===== config.mk =====
export PLATFORM = ihp-sg13g2
export DESIGN_NAME = fifo_unpacker
export DESIGN_NICKNAME = d
export VERILOG_FILES = /design/src/rtl/fifo_if_pkg.sv /design/src/rtl/fifo_unpacker.sv
export SDC_FILE = /design/constraint.sdc
export NUM_CORES = 1
export LEC_CHECK = 0
export BUFFER_PORTS_ARGS = -buffer_cell sg13g2_buf_1
export CORE_MARGIN = 20
export CORE_UTILIZATION = 50
export CTS_CLUSTER_SIZE = 7
export DETAILED_ROUTE_END_ITERATION = 8
export HOLD_SLACK_MARGIN = 0.06
export PLACE_DENSITY = 0.76
export REMOVE_ABC_BUFFERS = 1
export SLEW_MARGIN = 20
export SYNTH_ARGS = -nofsm -noshare
export SYNTH_HDL_FRONTEND = slang
export SYNTH_SLANG_ARGS = --single-unit

===== constraint.sdc =====
create_clock -name CLK -period 1.5 [get_ports CLK]
set_input_delay 0.15 -clock CLK [delete_from_list [all_inputs] [get_ports CLK]]
set_output_delay 0.15 -clock CLK [all_outputs]
set_load 0.005 [all_outputs]

===== src/rtl/fifo_if_pkg.sv =====
// Shared types and geometry helpers for the FIFO read-port consumers.
// Geometry is validated at elaboration so a bad width pairing never builds.
package fifo_if_pkg;

   typedef enum logic {
      IDLE  = 1'b0,
      SHIFT = 1'b1
   } unpack_state_t;

   function automatic int beats_f(input int in_w, input int out_w);
      return in_w / out_w;
   endfunction

   function automatic int idx_w_f(input int nbeats);
      return (nbeats > 1) ? $clog2(nbeats) : 1;
   endfunction

   function automatic bit geom_ok_f(input int in_w, input int out_w);
      return (out_w > 0) && ((in_w % out_w) == 0) && ((in_w / out_w) >= 2);
   endfunction

endpackage


===== src/rtl/fifo_unpacker.sv =====
// Pops wide words from a FIFO read port and streams them as narrow beats,
// LSB slice first, with a last-beat marker and a completed-word counter.
module fifo_unpacker #(
   parameter int IN_WIDTH  = 32,
   parameter int OUT_WIDTH = 8,
   parameter int CNT_WIDTH = 16
) (
   input  logic                 CLK,
   input  logic                 RST_N,
   input  logic                 CLR,
   input  logic                 EMPTY_N,
   input  logic [IN_WIDTH-1:0]  D_OUT,
   output logic                 DEQ,
   output logic                 OUT_VALID,
   input  logic                 OUT_READY,
   output logic [OUT_WIDTH-1:0] OUT_DATA,
   output logic                 OUT_LAST,
   output logic                 BUSY,
   output logic [CNT_WIDTH-1:0] WORD_CNT
);
   import fifo_if_pkg::*;

   localparam int NBEATS = beats_f(IN_WIDTH, OUT_WIDTH);
   localparam int IDX_W  = idx_w_f(NBEATS);
   localparam logic [IDX_W-1:0] LAST_IDX = IDX_W'(NBEATS - 1);

   generate
      if (!geom_ok_f(IN_WIDTH, OUT_WIDTH)) begin : g_bad_geom
         $error("fifo_unpacker: OUT_WIDTH must divide IN_WIDTH into at least 2 beats");
      end
   endgenerate

   unpack_state_t        state_q, state_d;
   logic [IN_WIDTH-1:0]  hold_q, hold_d;
   logic [IDX_W-1:0]     idx_q, idx_d;
   logic [CNT_WIDTH-1:0] cnt_q, cnt_d;
   logic                 acc, last_acc, deq;

   assign acc      = (state_q == SHIFT) & OUT_READY;
   assign last_acc = acc & (idx_q == LAST_IDX);
   // Popping is allowed only while idle or as the held word's final beat leaves.
   assign deq      = RST_N & EMPTY_N & ~CLR & ((state_q == IDLE) | last_acc);

   always_comb begin
      state_d = state_q;
      hold_d  = hold_q;
      idx_d   = idx_q;
      cnt_d   = cnt_q;
      if (CLR) begin
         state_d = IDLE;
         hold_d  = '0;
         idx_d   = '0;
         cnt_d   = '0;
      end else begin
         if (last_acc) begin
            cnt_d   = cnt_q + 1'b1;
            state_d = IDLE;
            hold_d  = '0;
            idx_d   = '0;
         end else if (acc) begin
            hold_d = hold_q >> OUT_WIDTH;
            idx_d  = idx_q + 1'b1;
         end
         // A pop in the final-beat cycle overrides the return to idle.
         if (deq) begin
            state_d = SHIFT;
            hold_d  = D_OUT;
            idx_d   = '0;
         end
      end
   end

   always_ff @(posedge CLK or negedge RST_N) begin
      if (!RST_N) begin
         state_q <= IDLE;
         hold_q  <= '0;
         idx_q   <= '0;
         cnt_q   <= '0;
      end else begin
         state_q <= state_d;
         hold_q  <= hold_d;
         idx_q   <= idx_d;
         cnt_q   <= cnt_d;
      end
   end

   assign DEQ       = deq;
   assign OUT_VALID = (state_q == SHIFT);
   assign OUT_DATA  = hold_q[OUT_WIDTH-1:0];
   assign OUT_LAST  = (idx_q == LAST_IDX);
   assign BUSY      = (state_q == SHIFT);
   assign WORD_CNT  = cnt_q;

endmodule

* Word-level counts from Yosys, hierarchy flattened
Cells that the tools add are included.
W data, S select, Z words.
** Word-level totals
- Register bits :: 51
- Bits in latches :: 0
- Bits in writable memories :: 0
- Memory bits (read-only) :: 0
- Input bits :: 37
- Output and inout bits :: 28
- Memories kept :: 0
** Cells by class
- Add/sub/neg operators :: 2
- Multiply operators :: 0
- Div/mod/pow operators :: 0
- Order comparisons :: 0
- Equal/unequal tests :: 1
- Shifts and indexed selects :: 0
- Muxes and demuxes :: 13
- Bitwise gates (word level) :: 8
- Reductions and logical operators :: 3
** Operators by type and width (count)
- $mux W32 :: 4
- $mux W16 :: 2
- $add A16 B1 Y16 const B :: 1
- $mux W2 :: 4
- $and A1 B1 Y1 :: 5
- $reduce_bool A4 Y1 :: 1
- $mux W1 :: 3
- $reduce_bool A3 Y1 :: 1
- $add A2 B1 Y2 const B :: 1
- $eq A2 B2 Y1 const B :: 1
- $not A1 Y1 :: 2
- $reduce_bool A2 Y1 :: 1
- $or A1 B1 Y1 :: 1

* Logic depth before layout (Yosys ltp)
Gate-level depths: netlist (run 1).
- Depth after elaboration :: 6
- Gate-level depth with buffers :: 6

* Least setup slack after synthesis (run 1)
OpenSTA, ideal clock, no wires.
- Kind :: register to register
- From :: register state_q, in the netlist BUSY
- To :: register cnt_q[14], in the netlist WORD_CNT[14]
- Library setup time :: 122 ps
- Arrival :: 1045 ps
- Setup slack :: 333 ps
- Cell stages (with the launch flop) :: 6
- Buffers on the path :: 1
- Period minus slack after synthesis :: 1167 ps
- Cells stage by stage :: dfrbpq_1 -> nand4_1 -> or3_1 -> buf_1 -> nor2b_1 -> mux2_1
** Between the ends
- Word-level cells in the longest chain between the ends :: 3
** RTL lines
- start: declaration :: line fifo_unpacker.sv:33 : unpack_state_t state_q, state_d;
- start signal: assignment :: line fifo_unpacker.sv:80 : state_q <= state_d;
- $and A1 B1 Y1 :: line fifo_unpacker.sv:39 : assign acc = (state_q == SHIFT) & OUT_READY;
- $and A1 B1 Y1 :: line fifo_unpacker.sv:40 : assign last_acc = acc & (idx_q == LAST_IDX);
- $reduce_bool A2 Y1 (no source line)
- end signal: assignment :: line fifo_unpacker.sv:83 : cnt_q <= cnt_d;
- end: declaration :: line fifo_unpacker.sv:36 : logic [CNT_WIDTH-1:0] cnt_q, cnt_d;
Every way passes these cells.
A chain may end at the register's enable or synchronous reset.

* Final worst setup path (run 1)
- From :: register idx_q[0]
- To :: output port DEQ
** Between the ends
- Word-level cells in the longest chain between the ends :: 4
** RTL lines
- start: declaration :: line fifo_unpacker.sv:35 : logic [IDX_W-1:0] idx_q, idx_d;
- start signal: assignment :: line fifo_unpacker.sv:82 : idx_q <= idx_d;
- $eq A2 B2 Y1 :: line fifo_unpacker.sv:40
- $and A1 B1 Y1 :: line fifo_unpacker.sv:40
- $or A1 B1 Y1 :: line fifo_unpacker.sv:42 : assign deq = RST_N & EMPTY_N & ~CLR & ((state_q == IDLE) | last_acc);
- $and A1 B1 Y1 :: line fifo_unpacker.sv:42
- end: declaration :: line fifo_unpacker.sv:13 : output logic DEQ,
Every way passes these cells.

==> reports/metrics.cfg, run 1 <==
[global_routing]
grt_max_degree=9
grt_pass1_wl_mm=13.4
grt_usage_pct=6.86
gr-total-overflow=0
antenna_found_initial=0
grt_pass1_vias=2009

[cells_and_area]
layout.cells.most_common_list=buf_1, dfrbpq_1, nor2_1
diodes=0
drive_above_1_share_pct=5.17
mostFrequentLayoutCell=buf_1
fin_util_pct=62.2
fin_cells=329
finalNetCount=363
area_delta_synth_final_pct=15.8

[routing]
wl_metal2_mm=4.90
viasPerCell=6.11
dr_wl_metal3_mm=3.68
wl_metal4_um=94
routedWlPerCell_um=26.4
drcViolationCount=0
drt_iter0_markers=69
routed_wl_mm=8.68
vias=2010
antenna_left=0
drtPass1Iterations=4

[timing]
hold_violations=0
post-route-period-util_pct=90.5
finalMaxSlewViolations=0
timing.fmax_mhz=736
tightest_slew_ns=0.326
grt_setup_unrepaired=no
max_slew_margin_pct=87.0
fin_crit_ns=1.36
tns_ns=0
drv_fanout=0
finalSetupViolations=0
skew_ns=0.00526

[placement]
dp_hpwl_mm=6.77
place_congestion=0.526
place_inst=315
portBuffers=64

[cts]
postCtsSetupBuffers=0
clkLatencyLatePin_ns=0.23
clock-root-buffer=buf_4
htreeDepth=3
cts_resized=0
cts_tree=done
clockBufferDepth=2
clkTransAtPathRegs_ns=0.05
numCtsBuffers=9
ctsHoldBuffers=0
clock-sinks=51

[pwr]
power_density_mw_per_mm2=541
vdd_drop_max_mv=5.55
leakagePower_nw=208

[yosys]
yosysWarningCount=1
syn-cell-area_mm2=0.00430
yosysTopAreaCell=dfrbpq_1
yosysUniqueCellTypes=22
avgSynthCellArea_um2=17.6
syn_inst=245
yosysSeqAreaShare_pct=58.1
ys_ff_latch=51
synthFlopType=dfrbpq_1
synth_top_area_share_pct=58.1
ys_top_cells_by_area=dfrbpq_1, a22oi_1, nor2_1

[hold_path]
holdCritPathClass=input port to flip-flop

[critical_path]
critPathMaxFanout=8
slowest_stage=a21oi_1
crit_type=flip-flop to primary output
crit_path_cell_trace=nand3_1, a21oi_1, buf_2, buf_1
cp.required_ns=1.35
end_kind=primary output
cp.arrival_ns=1.21
cpPeakStageDelay_ns=0.30
startpoint_type=flip-flop

[floorplan]
die_h_um=133
ios=65
die_w_um=133
tap-cell-count=0
num_rows=23
dieArea_mm2=0.0176
core-area_mm2=0.00801
start_util_pct=53.7

[job]
maxCapViolCount=0

[status]
status=finished, final reports clean

-- cells by family after synthesis --
logic type             after synthesis  synth area share [%]
XOR/XNOR                            12                  4.05
buffers and inverters               35                  5.44
flip-flops                          51                  58.1
multiplexers                         3                  1.27
AO/OA/AOI/OAI                       66                  15.4
AND/OR/NAND/NOR                     78                  15.8
-- path summary, 6_finish.rpt --
kind	startpoint	endpoint	slack (ns)	cells after the start
worst max-delay path	idx_q[0]	DEQ	0.14	4
worst min register to register	hold_q[27]	hold_q[27]	0.31	2
max in group asynchronous	RST_N	WORD_CNT[9]	0.63	4
worst min-delay path	D_OUT[31]	hold_q[31]	0.11	3
worst max register to register	BUSY	hold_q[12]	0.26	7
min in group asynchronous	RST_N	WORD_CNT[4]	0.35	2
-- synth_stat cells (4+ instances only) --
library cell / count
xnor2_1: 7
nor2_1: 39
xor2_1: 5
buf_1: 24
nand3_1: 7
nor2b_1: 4
a22oi_1: 33
nand4_1: 6
inv_1: 11
dfrbpq_1: 51
nand2_1: 6
a21oi_1: 30
-- power breakdown --
group / switching (mW) / internal (mW) / total (mW)
clock network: 0.296 / 0.231 / 0.527
logic: 0.114 / 0.0755 / 0.189
registers: 0.0323 / 1.94 / 1.98
-- per-layer routing --
metal	GRT usage, %	part of all wire, %
Metal4	0	1.1
Metal5	0	0
Metal3	10.2	42
Metal2	18.3	56
-- final cells by class --
| type | count | area (µm²) |
|---|---|---|
| Multi-Input combinational cell | 159 | 1570 |
| Clock buffer | 9 | 131 |
| Sequential cell | 51 | 2500 |
| Fill cell | 430 | 3030 |
| Timing Repair Buffer | 94 | 695 |
| Clock inverter | 5 | 27.2 |
| Inverter | 11 | 59.9 |
-- per-stage QoR --
| step | setup WS (ns) | area [µm²] | power, mW | hold slack (ns) |
|---|---|---|---|---|
| finish | 0.142 | 4980 | 2.69 | 0.108 |
| floorplan | 0.00299 | 4130 | 2.08 | 0.203 |
| CTS | 0.133 | 4980 | 2.71 | 0.100 |
| global placement | 0.320 | 4820 | 2.18 | 0.288 |
| detailed placement | 0.280 | 4820 | 2.19 | 0.292 |
| global route | 0.0166 | 4980 | 2.78 | 0.0860 |
-- worst max-delay path: cells and delay by family, from the launching register on --
family,cells,cell delay (ns)
buffers and inverters,2,0.30
AO/OA/AOI/OAI,1,0.30
AND/OR/NAND/NOR,1,0.13
flip-flops,1,0.26
-- flip-flops by register name, summed over array words and instances (netlist names) --
signal,flops
hold_q,32
BUSY,1
idx_q,2
WORD_CNT,16
No activity file was read; power rests on OpenSTA's default activity.
==> inputs of run 2 (changes only) <==
- CORE_UTILIZATION: 50 -> 48
- clock period: 1.5 -> 1.1 ns (I/O delays scaled with it)
==> run 2 against run 1 <==
  * The flow now finishes with violations (negative setup slack)
  * Worst setup slack worse by 0.15 ns
  * Hold slack worse by 0.038 ns
  * Power grew 38%
  * Cell count grew 9.7%
  * Clock power rose by 39%
  * Die area grew 2.9%
  * Largest cell class unchanged
  * Clock skew about the same
  * Combinational power is 58% higher
  * First-iteration DRC count increased by 74%
  * Flip-flop and latch count stayed put
  * Global-route usage barely moved
  * Critical path depth increased by 2
==> reports/metrics.cfg, run 2 (same netlist as run 1, synthesis figures left out) <==
[status]
status=finished with violations  ; was finished, final reports clean
violations=negative setup slack

[global_routing]
gr-total-overflow=0  ; unchanged
grt_max_degree=9  ; unchanged
grt_usage_pct=6.83  ; was 6.86%
grt_pass1_wl_mm=13.7  ; was 13.4 mm
antenna_found_initial=0  ; unchanged
grt_pass1_vias=2198  ; was 2009

[job]
maxCapViolCount=0  ; unchanged

[placement]
dp_hpwl_mm=6.71  ; was 6.77 mm
place_congestion=0.506  ; was 0.526
place_inst=327  ; was 315
portBuffers=64  ; unchanged
pre_cts_slack_ns=0.0286  ; was 0.280 ns

[critical_path]
crit_type=flip-flop to primary output  ; unchanged
worstReg2RegStart=idx_q[1]  ; was BUSY
r2r_slack_ns=-0.005  ; was 0.26 ns
reg2reg_depth=9  ; was 7
startpoint_type=flip-flop  ; unchanged
critPathMaxFanout=7  ; was 8
rr_endpoint=hold_q[14]  ; was hold_q[12]
end_kind=primary output  ; unchanged
cp.arrival_ns=0.99  ; was 1.21 ns
cp.required_ns=0.99  ; was 1.35 ns

[routing]
routed_wl_mm=8.87  ; was 8.68 mm
drcViolationCount=0  ; unchanged
antenna_left=0  ; unchanged
vias=2176  ; was 2010
drt_iter0_markers=120  ; was 69
viasPerCell=6.03  ; was 6.11
dr_wl_metal3_mm=4.27  ; was 3.68 mm
drtPass1Iterations=4  ; unchanged
routedWlPerCell_um=24.6  ; was 26.4 µm
wl_metal2_mm=4.45  ; was 4.90 mm
wl_metal4_um=147  ; was 94 µm

[cells_and_area]
mostFrequentLayoutCell=buf_1  ; unchanged
layout.cells.most_common_list=buf_1, dfrbpq_1, nor2_1  ; unchanged
fillers=443  ; was 430
fin_cells=361  ; was 329
regMostFlops=hold_q  ; unchanged
finalNetCount=395  ; was 363
drive_above_1_share_pct=9.97  ; was 5.17%
diodes=0  ; unchanged
fin_util_pct=63.1  ; was 62.2%
area_delta_synth_final_pct=25.3  ; was 15.8%
largest_reg_flops=32  ; unchanged

[timing]
timing.fmax_mhz=905
worst_slack_ns=-0.00466  ; was 0.142 ns
fin_crit_ns=1.10
finalMaxSlewViolations=0  ; unchanged
skew_ns=0.00550  ; was 0.00526 ns
post-route-period-util_pct=100
whs_ns=0.0702  ; was 0.108 ns
drv_fanout=0  ; unchanged
hold_violations=0  ; unchanged
max_slew_margin_pct=90.4  ; was 87.0%
finalSetupViolations=3  ; was 0
grt_setup_unrepaired=yes  ; was no
tightest_slew_ns=0.240  ; was 0.326 ns

[hold_path]
hold_depth=3  ; unchanged
whs_endpoint=hold_q[30]  ; was hold_q[31]
hp-start=D_OUT[30]  ; was D_OUT[31]
holdCritPathClass=input port to flip-flop  ; unchanged

[pwr]
power_density_mw_per_mm2=691  ; was 541 mW/mm²
total_power_mw=3.72  ; was 2.69 mW
vdd_drop_max_mv=9.37  ; was 5.55 mV
leakagePower_nw=225  ; was 208 nW

[cts]
clkTransAtPathRegs_ns=0.05  ; about the same
clock-sinks=51  ; unchanged
cts_tree=done  ; unchanged
htreeDepth=3  ; unchanged
clkLatencyLatePin_ns=0.24  ; was 0.23 ns
clockBufferDepth=2  ; unchanged
clock-root-buffer=buf_4  ; unchanged
numCtsBuffers=9  ; unchanged

[floorplan]
core-area_mm2=0.00853  ; was 0.00801 mm²
ios=65  ; unchanged
tap-cell-count=0  ; unchanged
die_w_um=135  ; was 133 µm
num_rows=24  ; was 23
start_util_pct=50.4  ; was 53.7%
die_h_um=135  ; was 133 µm
dieArea_mm2=0.0181  ; was 0.0176 mm²

==> run 2: changes by cell type in the layout (fill, tap and decap cells not counted), sizes merged <==
cell	before	now
buf	103	130
dlygate4sd3	0	5
==> run 2: through the flow <==
step	setup TNS (ns)	area, µm²
finish	-0.00753	5390
global route	-1.06	5390
CTS	-0.0224	5240
global placement	0	4970
detailed placement	0	4970
floorplan	-12.71	4130
==> run 2: cell type report <==
cell class | count | area [µm²] | area share (%)
clock buffer | 9 | 131 | 2.42
clock inverter | 5 | 27.2 | 0.505
inverter | 11 | 59.9 | 1.11
multi-input combinational | 159 | 1580 | 29.3
sequential | 51 | 2500 | 46.4
timing repair buffer | 126 | 1090 | 20.3
==> run 2: where the power goes <==
group          internal (mW)  switching, mW  total [mW]
clock                  0.315          0.415       0.731
combinational          0.136          0.163       0.299
sequential              2.65         0.0422        2.69
==> run 2: critical path: stages, from the launching register on <==
cell,delay [ns]
dfrbpq_2,0.20
buf_2,0.08
nand3_1,0.12
a21oi_2,0.11
buf_8,0.09
buf_8,0.07
buf_2,0.07
==> run 2: worst max-delay path by stage <==
| stage | end | slack [ns] | start |
|---|---|---|---|
| 2_1_floorplan | hold_q[0] | -0.40 | idx_q[0] |
| 3_3_place_gp | hold_q[21] | 0.06 | OUT_READY |
| 3_5_place_dp | WORD_CNT[13] | 0.03 | WORD_CNT[3] |
| 4_1_cts | DEQ | -0.02 | idx_q[1] |
| 5_1_grt | WORD_CNT[8] | -0.08 | idx_q[1] |
| 6_report | DEQ | -0.005 | idx_q[1] |
==> run 2: layer usage <==
metal	vias to the layer above	share of wire, %	track usage, %
Metal3	45	48	11.1
Metal5	-	0	0
Metal1	1128	-	-
Metal4	0	1.7	0
Metal2	1003	50	16.9
==> run 2: what timing repair did <==
action	CTS	global route
pin swaps	3	18
setup buffers	5	10
endpoints found under the hold margin	4	1
resized for setup	3	11
hold buffers	4	1
endpoints found under the setup margin	1	22
==> inputs of run 3 (changes only) <==
- CELL_PAD_IN_SITES_DETAIL_PLACEMENT: not set -> 1
- CELL_PAD_IN_SITES_GLOBAL_PLACEMENT: not set -> 2
- CORE_UTILIZATION: 48 -> 31
- PLACE_DENSITY: 0.76 -> 0.75
==> run 3 against run 2 <==
  * The run now ends clean
  * Global-route usage fell by 1.4 points
  * Power rose by 0.48%
  * Flip-flop and latch count did not move
  * Largest power group unchanged
  * Largest cell class unchanged
  * Clock-buffer cell count did not move
  * Worst setup slack improved by 0.0071 ns
  * Via count fell by 1.6%
  * First-iteration DRC count fell by 34%
  * Fmax rose by 0.65%
==> reports/metrics.cfg, run 3 (same netlist as run 1, synthesis figures left out) <==
[timing]
tightest_slew_ns=0.229  ; was 0.240 ns
fin_crit_ns=1.10  ; about the same
timing.fmax_mhz=911  ; was 905 MHz
finalSetupViolations=0  ; was 3
hold_violations=0  ; unchanged
post-route-period-util_pct=99.8  ; was 100%
max_slew_margin_pct=90.9  ; was 90.4%
worst_slack_ns=0.00248  ; was -0.00466 ns
drv_fanout=0  ; unchanged
grt_setup_unrepaired=yes  ; unchanged
skew_ns=0.00517  ; was 0.00550 ns
finalMaxSlewViolations=0  ; unchanged
tns_ns=0  ; was -0.00753 ns

[critical_path]
cp.required_ns=0.99  ; about the same
startpoint_type=flip-flop  ; unchanged
critPathMaxFanout=5  ; was 7
end_kind=primary output  ; unchanged
cp.arrival_ns=0.99  ; about the same
crit_type=flip-flop to primary output  ; unchanged

[routing]
wl_metal4_um=189  ; was 147 µm
routed_wl_mm=10.2  ; was 8.87 mm
routedWlPerCell_um=27.4  ; was 24.6 µm
drcViolationCount=0  ; unchanged
dr_wl_metal3_mm=4.68  ; was 4.27 mm
drt_iter0_markers=79  ; was 120
drtPass1Iterations=4  ; unchanged
viasPerCell=5.79  ; was 6.03
antenna_left=0  ; unchanged
wl_metal2_mm=5.28  ; was 4.45 mm
vias=2142  ; was 2176

[hold_path]
holdCritPathClass=input port to flip-flop  ; unchanged

[status]
status=finished, final reports clean  ; was finished with violations

[placement]
portBuffers=64  ; unchanged
place_inst=331  ; was 327
placed_area_mm2=0.00501  ; was 0.00497 mm²
dp_hpwl_mm=7.68  ; was 6.71 mm
pre_cts_slack_ns=-0.0267  ; was 0.0286 ns
place_congestion=0.510  ; was 0.506

[pwr]
power_density_mw_per_mm2=678  ; was 691 mW/mm²
leakagePower_nw=482  ; was 225 nW
vdd_drop_max_mv=8.27  ; was 9.37 mV

[floorplan]
start_util_pct=32.3  ; was 50.4%
tap-cell-count=0  ; unchanged
die_w_um=158  ; was 135 µm
dieArea_mm2=0.0249  ; was 0.0181 mm²
core-area_mm2=0.0133  ; was 0.00853 mm²
die_h_um=158  ; was 135 µm
num_rows=30  ; was 24
ios=65  ; unchanged

[cells_and_area]
layout.cells.most_common_list=buf_1, dfrbpq_1, nor2_1  ; unchanged
fin_util_pct=41.4  ; was 63.1%
regMostFlops=hold_q  ; unchanged
mostFrequentLayoutCell=buf_1  ; unchanged
diodes=0  ; unchanged
drive_above_1_share_pct=11.6  ; was 9.97%
fin_cells=370  ; was 361
largest_reg_flops=32  ; unchanged
finalNetCount=404  ; was 395
area_delta_synth_final_pct=28.2  ; was 25.3%
fin_area_mm2=0.00552  ; was 0.00539 mm²

[global_routing]
grt_usage_pct=5.43  ; was 6.83%
antenna_found_initial=0  ; unchanged
gr-total-overflow=0  ; unchanged
grt_pass1_wl_mm=15.0  ; was 13.7 mm
grt_pass1_vias=2326  ; was 2198
grt_max_degree=9  ; unchanged

[cts]
clock-sinks=51  ; unchanged
numCtsBuffers=9  ; unchanged
clkTransAtPathRegs_ns=0.05  ; about the same
clock-root-buffer=buf_4  ; unchanged
htreeDepth=3  ; unchanged
clockBufferDepth=2  ; unchanged
clkLatencyLatePin_ns=0.23  ; was 0.24 ns
cts_tree=done  ; unchanged

[job]
maxCapViolCount=0  ; unchanged

run 3: per-stage QoR:
step | power [mW] | hold slack, ns
2_1_floorplan | 2.83 | 0.163
3_3_place_gp | 3.01 | 0.289
3_5_place_dp | 3.01 | 0.294
4_1_cts | 3.75 | 0.0605
5_1_grt | 3.87 | 0.0652
6_report | 3.74 | 0.0699
run 3: layout make-up:
class,instances,area (µm²)
Inverter,11,59.9
Sequential cell,51,2510
Clock inverter,5,27.2
Clock buffer,9,131
Timing Repair Buffer,135,1190
Fill cell,948,7820
Multi-Input combinational cell,159,1600
run 3: worst max-delay path: stages, from the launching register on:
cell and delay, ns:
dfrbpq_2 0.21, nand3_1 0.11, buf_1 0.10, a21oi_2 0.10
buf_8 0.11, buf_16 0.07, buf_8 0.06
run 3: report_power, final:
group | total [mW] | switching, mW | internal (mW)
sequential | 2.69 | 0.0425 | 2.65
combinational | 0.313 | 0.171 | 0.141
clock | 0.734 | 0.418 | 0.316
run 3: worst paths after layout:
| path | start | to | slack [ns] | cells after the start |
|---|---|---|---|---|
| hold / removal | D_OUT[31] | hold_q[31] | 0.07 | 3 |
| hold reg to reg | hold_q[26] | hold_q[26] | 0.31 | 2 |
| setup / recovery | idx_q[1] | DEQ | 0.002 | 6 |
| min in group asynchronous | RST_N | WORD_CNT[8] | 0.32 | 2 |
| setup reg to reg | idx_q[1] | hold_q[18] | 0.01 | 8 |
| max in group asynchronous | RST_N | hold_q[24] | 0.33 | 4 |
run 3: timing repair:
| action | in CTS | in global routing |
|---|---|---|
| setup buffers | 8 | 15 |
| endpoints found under the hold margin | 4 | 0 |
| hold buffers | 4 | 0 |
| setup endpoints to repair | 13 | 29 |
| gates resized for setup | 7 | 14 |
| pin swaps | 2 | 19 |
run 3: layer usage:
metal	vias up	global-route usage, %	part of all wire [%]
Metal1	1147	-	-
Metal2	968	13.2	52
Metal3	27	8.86	46
Metal4	0	0.130	1.9
Metal5	-	0	0
